File: src/rtl/uart_tx_sequencer_pkg.sv
// ----------------------------------------------------------------------------
// uart_tx_sequencer_pkg: shared types for the UART TX sequencer. Rev 1.0
// ----------------------------------------------------------------------------
`default_nettype none

package uart_tx_sequencer_pkg;

  typedef enum logic [2:0] {
    TXS_IDLE      = 3'd0,
    TXS_LOAD      = 3'd1,
    TXS_SEND      = 3'd2,
    TXS_WAIT_DONE = 3'd3,
    TXS_GAP       = 3'd4
  } tx_seq_state_t;

  // The gap counter must hold GAP_CYCLES itself; keep at least one bit when the gap is disabled.
  function automatic int gap_cnt_width(input int gap);
    return (gap < 1) ? 1 : $clog2(gap + 1);
  endfunction

endpackage

`default_nettype wire

File: src/rtl/uart_tx_sequencer_sync_fifo.sv
// ----------------------------------------------------------------------------
// sync_fifo: single-clock FIFO with registered count/full/empty flags. Rev 1.0
// ----------------------------------------------------------------------------
`default_nettype none

module sync_fifo #(
  parameter int DEPTH      = 8,
  parameter int DATA_WIDTH = 8
) (
  input  logic                    clk,
  input  logic                    rst,
  input  logic                    push,
  input  logic [DATA_WIDTH-1:0]   push_data,
  input  logic                    pop,
  output logic [DATA_WIDTH-1:0]   pop_data,
  output logic [$clog2(DEPTH):0]  count,
  output logic                    full,
  output logic                    empty
);

  localparam int AW = $clog2(DEPTH);
  localparam int CW = AW + 1;
  localparam logic [CW-1:0] FULL_COUNT = CW'(DEPTH);

  logic [DATA_WIDTH-1:0] mem [DEPTH];
  logic [AW-1:0]         wptr;
  logic [AW-1:0]         rptr;
  logic [CW-1:0]         count_nxt;
  logic                  do_push;
  logic                  do_pop;

  // A push while full is dropped even if a pop frees a slot in the same cycle.
  assign do_push  = push && !full;
  assign do_pop   = pop && !empty;
  assign pop_data = mem[rptr];

  always_comb begin
    count_nxt = count;
    if (do_push && !do_pop) begin
      count_nxt = count + CW'(1);
    end else if (!do_push && do_pop) begin
      count_nxt = count - CW'(1);
    end
  end

  always_ff @(posedge clk or posedge rst) begin
    if (rst) begin
      wptr  <= '0;
      rptr  <= '0;
      count <= '0;
      full  <= 1'b0;
      empty <= 1'b1;
    end else begin
      if (do_push) begin
        wptr <= wptr + AW'(1);
      end
      if (do_pop) begin
        rptr <= rptr + AW'(1);
      end
      count <= count_nxt;
      full  <= (count_nxt == FULL_COUNT);
      empty <= (count_nxt == '0);
    end
  end

  always_ff @(posedge clk) begin
    if (do_push) begin
      mem[wptr] <= push_data;
    end
  end

endmodule

`default_nettype wire

File: src/rtl/uart_tx_sequencer.sv
// ----------------------------------------------------------------------------
// uart_tx_sequencer: FIFO-buffered autonomous sequencer for the UART TX. Rev 1.0
// ----------------------------------------------------------------------------
`default_nettype none

module uart_tx_sequencer
  import uart_tx_sequencer_pkg::*;
#(
  parameter int DEPTH      = 8,
  parameter int DATA_WIDTH = 8,
  parameter int GAP_CYCLES = 2
) (
  input  logic                    clk,
  input  logic                    rst,
  input  logic                    wr_en,
  input  logic [DATA_WIDTH-1:0]   wr_data,
  input  logic                    clr_overflow,
  input  logic                    tx_done,
  output logic [DATA_WIDTH-1:0]   tx_data,
  output logic                    tx_data_en,
  output logic                    tx_send,
  output logic                    busy,
  output logic                    fifo_empty,
  output logic                    fifo_full,
  output logic [$clog2(DEPTH):0]  fifo_count,
  output logic                    overflow
);

  localparam int GW = gap_cnt_width(GAP_CYCLES);

  tx_seq_state_t          state;
  logic [GW-1:0]          gap_cnt;
  logic [DATA_WIDTH-1:0]  fifo_rd_data;
  logic                   pop;

  // The only pop point is the IDLE->LOAD transition.
  assign pop = (state == TXS_IDLE) && !fifo_empty;

  sync_fifo #(
    .DEPTH      (DEPTH),
    .DATA_WIDTH (DATA_WIDTH)
  ) u_fifo (
    .clk       (clk),
    .rst       (rst),
    .push      (wr_en),
    .push_data (wr_data),
    .pop       (pop),
    .pop_data  (fifo_rd_data),
    .count     (fifo_count),
    .full      (fifo_full),
    .empty     (fifo_empty)
  );

  always_ff @(posedge clk or posedge rst) begin
    if (rst) begin
      state      <= TXS_IDLE;
      gap_cnt    <= '0;
      tx_data    <= '0;
      tx_data_en <= 1'b0;
      tx_send    <= 1'b0;
      busy       <= 1'b0;
      overflow   <= 1'b0;
    end else begin
      tx_data_en <= 1'b0;
      tx_send    <= 1'b0;

      if (wr_en && fifo_full) begin
        overflow <= 1'b1;
      end else if (clr_overflow) begin
        overflow <= 1'b0;
      end

      // Strobes and busy are set on the edge entering a state so they align with it.
      case (state)
        TXS_IDLE: begin
          if (!fifo_empty) begin
            state      <= TXS_LOAD;
            tx_data    <= fifo_rd_data;
            tx_data_en <= 1'b1;
            busy       <= 1'b1;
          end
        end
        TXS_LOAD: begin
          state   <= TXS_SEND;
          tx_send <= 1'b1;
        end
        TXS_SEND: begin
          state <= TXS_WAIT_DONE;
        end
        TXS_WAIT_DONE: begin
          if (tx_done) begin
            if (GAP_CYCLES == 0) begin
              state <= TXS_IDLE;
              busy  <= 1'b0;
            end else begin
              state   <= TXS_GAP;
              gap_cnt <= GW'(GAP_CYCLES);
            end
          end
        end
        TXS_GAP: begin
          if (gap_cnt <= GW'(1)) begin
            state   <= TXS_IDLE;
            busy    <= 1'b0;
            gap_cnt <= '0;
          end else begin
            gap_cnt <= gap_cnt - GW'(1);
          end
        end
        default: begin
          state <= TXS_IDLE;
          busy  <= 1'b0;
        end
      endcase
    end
  end

endmodule

`default_nettype wire

File: config.mk
export PLATFORM = asap7
export DESIGN_NAME = uart_tx_sequencer
export DESIGN_NICKNAME = d
export VERILOG_FILES = /design/src/rtl/uart_tx_sequencer_pkg.sv /design/src/rtl/uart_tx_sequencer_sync_fifo.sv /design/src/rtl/uart_tx_sequencer.sv
export SDC_FILE = /design/constraint.sdc
export NUM_CORES = 1
export LEC_CHECK = 0
export BUFFER_PORTS_ARGS = -buffer_cell BUFx2_ASAP7_75t_R
export CORE_MARGIN = 1
export CORE_UTILIZATION = 61
export CORNER = TC
export CTS_BUF_LIST = BUFx8_ASAP7_75t_R BUFx16f_ASAP7_75t_R
export DETAILED_ROUTE_END_ITERATION = 10
export PLACE_DENSITY = 0.83
export SYNTH_ARGS = -nofsm -noshare
export SYNTH_HDL_FRONTEND = slang
export SYNTH_SLANG_ARGS = --single-unit
File: constraint.sdc
# times in ps, capacitances in fF
create_clock -name clk -period 331 [get_ports clk]
set_input_delay 0 -clock clk [delete_from_list [all_inputs] [get_ports clk]]
set_output_delay 0 -clock clk [all_outputs]
set_load 5 [all_outputs]
==> results.sh, run 1 <==
export IMPL_drc=0
export IMPL_r2r_slack_ps=43
export IMPL_final_cell_mix="112 x NAND2x1, 64 x DFFHQNx1, 60 x BUFx2"
export IMPL_ir_drop_mv=10.6
export IMPL_final_common_cell="NAND2x1"
export IMPL_clkPwrFrac_pct=11.4
export IMPL_row_count=37
export IMPL_hold_viol_final=0
export IMPL_grt_pass1_wl_mm=1.81
export IMPL_finalSetupViolCount=0
export IMPL_grt_start_max_net_pins=35
export IMPL_p_switching_mw=0.653
export IMPL_antennaDiodeCount=0
export IMPL_arrival_ps=330
export IMPL_hold_end="u_fifo.mem[7][7]"
export IMPL_grt_pass1_vias=3820
export IMPL_root_buffer="BUFx8"
export IMPL_cts_made_buffers=9
export IMPL_timing_rr_start="u_fifo.full"
export IMPL_p_leak_nw=51.6
export IMPL_grt_usage_pct=9.37
export IMPL_fin_util_pct=70.1
export IMPL_fin_crit_sh_pct=86.9
export IMPL_boundaryPins=31
export IMPL_ys_warn_count=1
export IMPL_grt_ovfl_total=0
export IMPL_area_growth_pct=11.5
export IMPL_period_minus_slack_ps=288
export IMPL_post_drt_via_cell_ratio=6.84
export IMPL_core_um2=101
export IMPL_layout_drive_gt1_share_pct=34.4
export IMPL_clkSinkCount=93
export IMPL_chipHeight_um=12.2
export IMPL_holdPathStages=4
export IMPL_max_slew_margin_pct=53.4
export IMPL_die_w_um=12.2
export IMPL_worst_slew_pin_slew_ps=149
export IMPL_drt_pass1_iter_count=3
export IMPL_cts_resized=0
export IMPL_min_path_type="in2reg"
export IMPL_path_class="reg2reg"
export IMPL_slew_viol_final=0
export IMPL_syn_area_per_cell_um2=0.145
export IMPL_ys_ff_latch=93
export IMPL_worstReg2RegEnd="u_fifo.mem[2][5]"
export IMPL_p_sw_share_pct=36.9
export IMPL_clk_pin_slew_worst_paths_ps=17
export IMPL_cts_htree_levels=3
export IMPL_pwr_share_comb_pct=45.8
export IMPL_internal_power_mw=1.11
export IMPL_worst_path_max_fanout=16
export IMPL_cap_violations=0
export IMPL_finClkSkew_ps=3.85
export IMPL_initial_core_util_pct=62.9
export IMPL_final_antenna_net_count=0
export IMPL_yosysUniqueCellTypes=31
export IMPL_synth_area_um2=63.8
export IMPL_clk_path_buf_depth=2
export IMPL_seq_area_frac_synth_pct=46.5
export IMPL_rr_worst_depth=4
export IMPL_worstHoldStart="wr_data[7]"
export IMPL_die_area_um2=150
export IMPL_grt_setup_unrepaired="no"
export IMPL_cp_start_kind="flop"
export IMPL_seq_power_share_pct=42.8
export IMPL_drt_total_wl_mm=1.09
export IMPL_layout_nets=531
export IMPL_endpoint_kind="flop"
export IMPL_via_count=4085
export IMPL_max_clock_freq_mhz=3480
export IMPL_n_fill_cell=513
export IMPL_cp_data_required_time_ps=373
export IMPL_io_buffers=30
export IMPL_tns_ps=0
export IMPL_status="completed"
export IMPL_drt_initial_drc_count=79
export IMPL_worstSkewPairLatency_ps=54
export IMPL_cts_tree="built"
export IMPL_place_gp_congestion=0.548
export IMPL_wire_per_inst_um=1.83
export IMPL_dpl_hpwl_um=724
export IMPL_syn_inst=440
export IMPL_p_per_area_mw_per_mm2=24900
## routing by layer
metal  up-vias  track usage (%)  wire, um
M1        1589                -         -
M2        2265             22.8       415
M3         202             18.1       523
M4          29             2.62       129
M5           0             2.43        25
M6           0                0         0
M7           -                0         0
## stage by stage
stage	setup slack (ps)	instance area (um^2)	hold WS, ps	instances	total power [mW]
floorplan	70.6	65.0	8.20	468	1.49
global placement	52.1	67.1	27.7	551	1.55
detailed placement	46.3	67.1	28.0	551	1.57
CTS	50.6	71.1	6.94	597	1.77
global route	38.2	71.1	7.20	597	1.83
finish	43.2	71.1	8.14	597	1.77
## flip-flops by register name, summed over array words and instances (netlist names), 2 cells and up
name          cells
u_fifo.mem       64
tx_data           8
state             3
u_fifo.count      4
u_fifo.wptr       3
gap_cnt           2
u_fifo.rptr       3
## worst max path at each step
stage / start / end / slack [ps]
3_3_place_gp: state[0] / u_fifo.count[3] / 52
3_5_place_dp: state[0] / u_fifo.count[3] / 46
5_1_grt: u_fifo.full / u_fifo.mem[2][2] / 38
2_1_floorplan: state[0] / u_fifo.count[3] / 71
4_1_cts: u_fifo.full / u_fifo.mem[2][5] / 51
6_report: u_fifo.full / u_fifo.mem[2][5] / 43
## critical path, cell delays in order, from the launching register on
cell	delay, ps
DFFASRHQNx1	79
NAND2x2	35
OR4x1	97
NAND2x1	31
OA21x2	26
## repair_timing
item                                   4_1_cts  5_1_grt
endpoints found under the hold margin       79        0
hold buffers                                30        0
setup buffers                                0        0
## cell usage after synthesis
cell         instances  area [um^2]
OA21x2              51         5.21
AND5x2               2        0.583
OR4x1                6        0.612
DFFHQNx1            64         18.7
XNOR2x2              7         1.12
XNOR2x1              2        0.350
OA31x2               8         1.75
INVx2                3        0.175
OR3x1                6        0.525
AO22x1               1        0.131
BUFx2                7        0.510
OR2x2                8        0.700
AND4x1               1        0.102
AO33x2              16         2.33
NAND2x2              2        0.292
NOR3x1               1        0.160
BUFx12f              2        0.525
BUFx3               13         1.14
DFFASRHQNx1         29         11.0
AO21x1              22         1.92
INVx1               27         1.18
OAI21x1              6        0.700
AND2x2               4        0.350
NAND3x1              1        0.160
AND3x1               8        0.700
AO22x2               2        0.292
TIEHIx1              1       0.0437
NOR2x1              21         1.84
NAND2x1            112         9.80
INVx3                1       0.0729
BUFx6f               6        0.875
## cells by family after synthesis
kind of cell / Yosys count / synth area share, %
and+or+nand+nor: 172 / 24.8
AOI/OAI and AO/OA: 106 / 19.3
DFF: 93 / 46.5
buffers and inverters: 59 / 7.02
xor gates and xnor gates: 9 / 2.31
other: 1 / 0.0686
## area by class of cell
type / instances / area, um^2 / share of cell area [%]
clock inverter: 7 / 0.306 / 0.431
timing repair buffer: 67 / 5.10 / 7.18
sequential: 93 / 29.7 / 41.7
clock buffer: 9 / 1.57 / 2.21
tap: 74 / 2.16 / 3.03
inverter: 31 / 1.43 / 2.01
tie: 29 / 1.27 / 1.78
multi-input combinational: 287 / 29.6 / 41.7
## power by group through the flow
stage          logic (mW)  registers (mW)  clock network (mW)
3_3_place_gp        0.788           0.764                   0
5_1_grt             0.847           0.768               0.211
3_5_place_dp        0.799           0.766                   0
4_1_cts             0.809           0.757               0.202
6_report            0.810           0.756               0.202
2_1_floorplan       0.752           0.738                   0
Note: power is estimated with default switching activity, not from simulation.
==> run 2: changes to the inputs <==
Settings changed: PLACE_DENSITY 0.83 to 0.82.
==> results.sh, run 2 (synthesized netlist as in run 1, its figures left out) <==
export IMPL_final_cell_mix="112 x NAND2x1, 64 x DFFHQNx1, 57 x BUFx2"
export IMPL_row_count=37
export IMPL_crit_slowest_cell="OR4x1"
export IMPL_cts_resized=0
export IMPL_cp_endpoint="u_fifo.mem[7][2]"
export IMPL_post_drt_via_cell_ratio=6.92
export IMPL_fin_util_pct=70.8
export IMPL_dp_cells=552
export IMPL_p_per_area_mw_per_mm2=25700
export IMPL_antennaDiodeCount=0
export IMPL_drt_pass1_iter_count=3
export IMPL_cp_num_cells=4
export IMPL_grt_setup_unrepaired="no"
export IMPL_holdPathStages=5
export IMPL_route_m3_wl_um=532
export IMPL_finalSetupViolCount=0
export IMPL_worst_path_max_fanout=16
export IMPL_min_path_type="in2reg"
export IMPL_cp_start_kind="flop"
export IMPL_grt_usage_pct=9.30
export IMPL_grt_pass1_vias=3822
export IMPL_timing_rr_start="u_fifo.full"
export IMPL_wl_m2_um=436
export IMPL_place_gp_congestion=0.535
export IMPL_ir_drop_mv=12.5
export IMPL_rr_worst_depth=4
export IMPL_p_leak_nw=52.9
export IMPL_period_minus_slack_ps=283
export IMPL_arrival_ps=324
export IMPL_final_common_cell="NAND2x1"
export IMPL_cp_slowest_stage_delay_ps=96
export IMPL_drc=0
export IMPL_root_buffer="BUFx8"
export IMPL_slew_viol_final=0
export IMPL_whs_ps=6.22
export IMPL_die_w_um=12.2
export IMPL_via_count=4118
export IMPL_dpl_hpwl_um=710
export IMPL_core_um2=101
export IMPL_r2r_slack_ps=48
export IMPL_die_area_um2=150
export IMPL_cts_htree_levels=3
export IMPL_finClkSkew_ps=3.41
export IMPL_final_area_um2=71.8
export IMPL_worst_slew_pin_slew_ps=147
export IMPL_final_antenna_net_count=0
export IMPL_startpoint="u_fifo.full"
export IMPL_grt_ovfl_total=0
export IMPL_clkSinkCount=93
export IMPL_endpoint_kind="flop"
export IMPL_layout_nets=529
export IMPL_cts_made_buffers=9
export IMPL_drt_initial_drc_count=108
export IMPL_crit_chain="NAND2x2 -> OR4x1 -> NAND2x1 -> OA21x2"
export IMPL_crit_family="simple AND/OR/NAND/NOR gates"
export IMPL_fin_crit_sh_pct=85.4
export IMPL_top_regs="u_fifo.mem: 64 flops, tx_data: 8 flops, u_fifo.count: 4 flops"
export IMPL_grt_start_max_net_pins=35
export IMPL_clk_pin_slew_worst_paths_ps=18
export IMPL_cts_tree="built"
export IMPL_drt_total_wl_mm=1.08
export IMPL_placed_cell_area_um2=67.0
export IMPL_fin_cells=595
export IMPL_cap_violations=0
export IMPL_cp_data_required_time_ps=372
export IMPL_cp_num_buf_inv=0
export IMPL_area_growth_pct=12.5
export IMPL_max_slew_margin_pct=54.2
export IMPL_boundaryPins=31
export IMPL_initial_core_util_pct=62.9
export IMPL_worstSkewPairLatency_ps=54
export IMPL_path_class="reg2reg"
export IMPL_grt_pass1_wl_mm=1.80
export IMPL_tns_ps=0
export IMPL_layout_drive_gt1_share_pct=35.3
export IMPL_hold_viol_final=0
export IMPL_clk_path_buf_depth=2
export IMPL_wire_per_inst_um=1.82
export IMPL_chipHeight_um=12.2
export IMPL_status="completed"
export IMPL_setup_slack_ps=48.3
export IMPL_worstReg2RegEnd="u_fifo.mem[7][2]"
export IMPL_finalPower_mw=1.84
export IMPL_post_cts_setup_buffer_count=0
export IMPL_max_clock_freq_mhz=3540
export IMPL_largest_reg_flops=64
export IMPL_place_ws_ps=45.7
export IMPL_io_buffers=30
export IMPL_m4_length_um=86
export IMPL_top_register="u_fifo.mem"
-- run 2: cell types whose count changed in the layout (fill, tap and decap cells not counted) --
cell | previous run | this run
BUFx3 | 6 | 8
INVx2 | 3 | 4
BUFx16f | 0 | 3
INVx5 | 0 | 1
BUFx10 | 1 | 0
INVx3 | 1 | 2
BUFx2 | 60 | 57
INVx1 | 34 | 28
-- run 2: cell type report --
cell class / count / area [um^2]
flip-flops and latches: 93 / 29.7
multi-input cells: 287 / 29.6
fillers: 497 / 29.6
repair buffers: 65 / 4.86
clock buffers: 12 / 2.54
well taps: 74 / 2.16
inverters: 31 / 1.43
tie cells: 29 / 1.27
clock inverters: 4 / 0.277
-- run 2: how the worst min path moves through the flow --
stage / startpoint / endpoint / slack (ps)
6_report: tx_done / state[2] / 6
5_1_grt: tx_done / state[2] / 7
4_1_cts: tx_done / state[2] / 6
3_5_place_dp: rst / u_fifo.count[3] / 24
3_3_place_gp: rst / u_fifo.count[3] / 23
2_1_floorplan: wr_data[6] / u_fifo.mem[3][6] / 8
-- run 2: timing repair --
item,CTS,global route
hold buffers,27,0
setup endpoints to repair,0,0
endpoints found under the hold margin,76,0
-- run 2: metal layers --
| metal | up-vias | global-route usage [%] | part of all wire, % |
|---|---|---|---|
| M1 | 1585 | - | - |
| M4 | 32 | 2.06 | 7.9 |
| M3 | 206 | 18.3 | 49 |
| M2 | 2295 | 22.1 | 40 |
| M7 | - | 0 | 0 |
| M6 | 0 | 0 | 0 |
| M5 | 0 | 3.10 | 2.6 |
-- run 2: worst register-to-register path: cells and delay by family, from the launching register on --
| family | cells | stage delay, ps |
|---|---|---|
| compound gates | 1 | 26 |
| flops | 1 | 80 |
| simple gates | 3 | 165 |
-- run 2: where the power goes --
part           switching (mW)  internal (mW)  total (mW)  leakage, nW
Combinational           0.402          0.410       0.812         29.2
Clock                   0.119          0.158       0.278         3.96
Sequential              0.147          0.607       0.753         19.7
==> run 3: changes to the inputs <==
Settings changed: PLACE_DENSITY 0.82 to 0.88.
==> results.sh, run 3 (synthesized netlist as in run 1, its figures left out) <==
export IMPL_post_drt_via_cell_ratio=6.74
export IMPL_max_slew_margin_pct=58.7
export IMPL_wl_m2_um=383
export IMPL_m4_length_um=101
export IMPL_max_clock_freq_mhz=3480
export IMPL_final_common_cell="NAND2x1"
export IMPL_top_register="u_fifo.mem"
export IMPL_crit_family="simple AND/OR/NAND/NOR gates"
export IMPL_grt_pass1_wl_mm=1.77
export IMPL_fin_cells=594
export IMPL_fin_crit_sh_pct=86.9
export IMPL_arrival_ps=320
export IMPL_die_w_um=12.2
export IMPL_crit_slowest_cell="DFFASRHQNx1"
export IMPL_layout_drive_gt1_share_pct=35.4
export IMPL_clkSinkCount=93
export IMPL_via_count=4004
export IMPL_row_count=37
export IMPL_grt_ovfl_total=0
export IMPL_drt_initial_drc_count=71
export IMPL_cap_violations=0
export IMPL_boundaryPins=31
export IMPL_status="completed"
export IMPL_p_per_area_mw_per_mm2=25100
export IMPL_crit_chain="NAND2x2 -> OR3x1 -> INVx3 -> AND4x1 -> AO21x1 -> XNOR2x1"
export IMPL_finalSetupViolCount=0
export IMPL_top_regs="u_fifo.mem: 64 flops, tx_data: 8 flops, u_fifo.count: 4 flops"
export IMPL_area_growth_pct=11.4
export IMPL_hold_viol_final=0
export IMPL_drt_pass1_iter_count=4
export IMPL_rr_worst_depth=6
export IMPL_cp_data_required_time_ps=364
export IMPL_min_path_type="in2async"
export IMPL_drt_total_wl_mm=1.05
export IMPL_worst_slew_pin_slew_ps=132
export IMPL_cp_slowest_stage_delay_ps=82
export IMPL_layout_nets=528
export IMPL_root_buffer="BUFx8"
export IMPL_grt_start_max_net_pins=35
export IMPL_grt_usage_pct=9.11
export IMPL_slew_viol_final=0
export IMPL_cts_tree="built"
export IMPL_path_class="reg2reg"
export IMPL_cts_made_buffers=9
export IMPL_clk_pin_slew_worst_paths_ps=21
export IMPL_endpoint_kind="flop"
export IMPL_core_um2=101
export IMPL_drc=0
export IMPL_whs_ps=3.90
export IMPL_worstReg2RegEnd="u_fifo.count[2]"
export IMPL_clk_path_buf_depth=2
export IMPL_initial_core_util_pct=62.9
export IMPL_cts_htree_levels=3
export IMPL_timing_rr_start="state[0]"
export IMPL_wire_per_inst_um=1.76
export IMPL_route_m3_wl_um=536
export IMPL_largest_reg_flops=64
export IMPL_r2r_slack_ps=43
export IMPL_finClkSkew_ps=4.97
export IMPL_io_buffers=30
export IMPL_cp_num_buf_inv=1
export IMPL_dp_cells=554
export IMPL_p_leak_nw=52.1
export IMPL_worst_path_max_fanout=17
export IMPL_cp_start_kind="flop"
export IMPL_finalPower_mw=1.78
export IMPL_place_gp_congestion=0.548
export IMPL_dpl_hpwl_um=692
export IMPL_die_area_um2=150
export IMPL_chipHeight_um=12.2
export IMPL_final_antenna_net_count=0
export IMPL_final_cell_mix="112 x NAND2x1, 64 x DFFHQNx1, 54 x BUFx2"
export IMPL_grt_pass1_vias=3824
export IMPL_tns_ps=0
export IMPL_grt_setup_unrepaired="no"
export IMPL_antennaDiodeCount=0
export IMPL_period_minus_slack_ps=288
export IMPL_ir_drop_mv=9.50
export IMPL_worstSkewPairLatency_ps=56
run 3: changes by cell type in the layout (fill, tap and decap cells not counted), sizes merged:
cell	before	now
BUF	77	73
INV	35	38
run 3: worst max path at each step:
stage | from | to | slack, ps | depth (start not counted)
2_1_floorplan | state[0] | u_fifo.count[3] | 71 | 6
3_3_place_gp | state[0] | u_fifo.count[3] | 51 | 6
3_5_place_dp | state[0] | u_fifo.count[3] | 45 | 6
4_1_cts | state[0] | u_fifo.count[3] | 47 | 6
5_1_grt | state[0] | u_fifo.count[2] | 35 | 6
6_report | state[0] | u_fifo.count[2] | 43 | 6
run 3: timing repair:
action | 4_1_cts | 5_1_grt
setup buffers | 0 | 0
hold buffers | 24 | 0
hold endpoints to repair | 81 | 0
endpoints found under the setup margin | 0 | 0
resized for setup | 0 | 0
run 3: layout make-up:
| type | instances | area, um^2 |
|---|---|---|
| Clock buffer | 9 | 1.57 |
| Timing Repair Buffer | 64 | 4.87 |
| Tap cell | 74 | 2.16 |
| Fill cell | 483 | 30.3 |
| Tie cell | 29 | 1.27 |
| Sequential cell | 93 | 29.7 |
| Multi-Input combinational cell | 287 | 29.6 |
| Clock inverter | 7 | 0.525 |
| Inverter | 31 | 1.43 |
run 3: stage by stage:
| step | utilization [%] | setup WS [ps] | instance area (um^2) |
|---|---|---|---|
| 2_1_floorplan | - | 70.6 | 65.0 |
| 3_3_place_gp | 66.3 | 51.2 | 67.3 |
| 3_5_place_dp | 66.3 | 44.8 | 67.3 |
| 4_1_cts | 70.1 | 47.0 | 71.1 |
| 5_1_grt | 70.1 | 35.0 | 71.1 |
| 6_report | 70.1 | 43.4 | 71.1 |
run 3: tightest hold or removal path: cells and delay by family:
kind | cells | cell delay (ps)
buffers and inverters | 4 | 99
run 3: where the power goes:
| part | total, mW | internal [mW] | switching [mW] |
|---|---|---|---|
| combinational | 0.808 | 0.410 | 0.398 |
| clock | 0.219 | 0.101 | 0.118 |
| sequential | 0.754 | 0.607 | 0.147 |
run 3: metal layers:
| metal | share of wire [%] | GRT usage [%] | vias to the layer above |
|---|---|---|---|
| M1 | - | - | 1582 |
| M5 | 2.4 | 2.13 | 0 |
| M4 | 9.6 | 2.30 | 30 |
| M6 | 0 | 0 | 0 |
| M3 | 51 | 18.9 | 206 |
| M2 | 37 | 21.0 | 2186 |
| M7 | 0 | 0 | - |
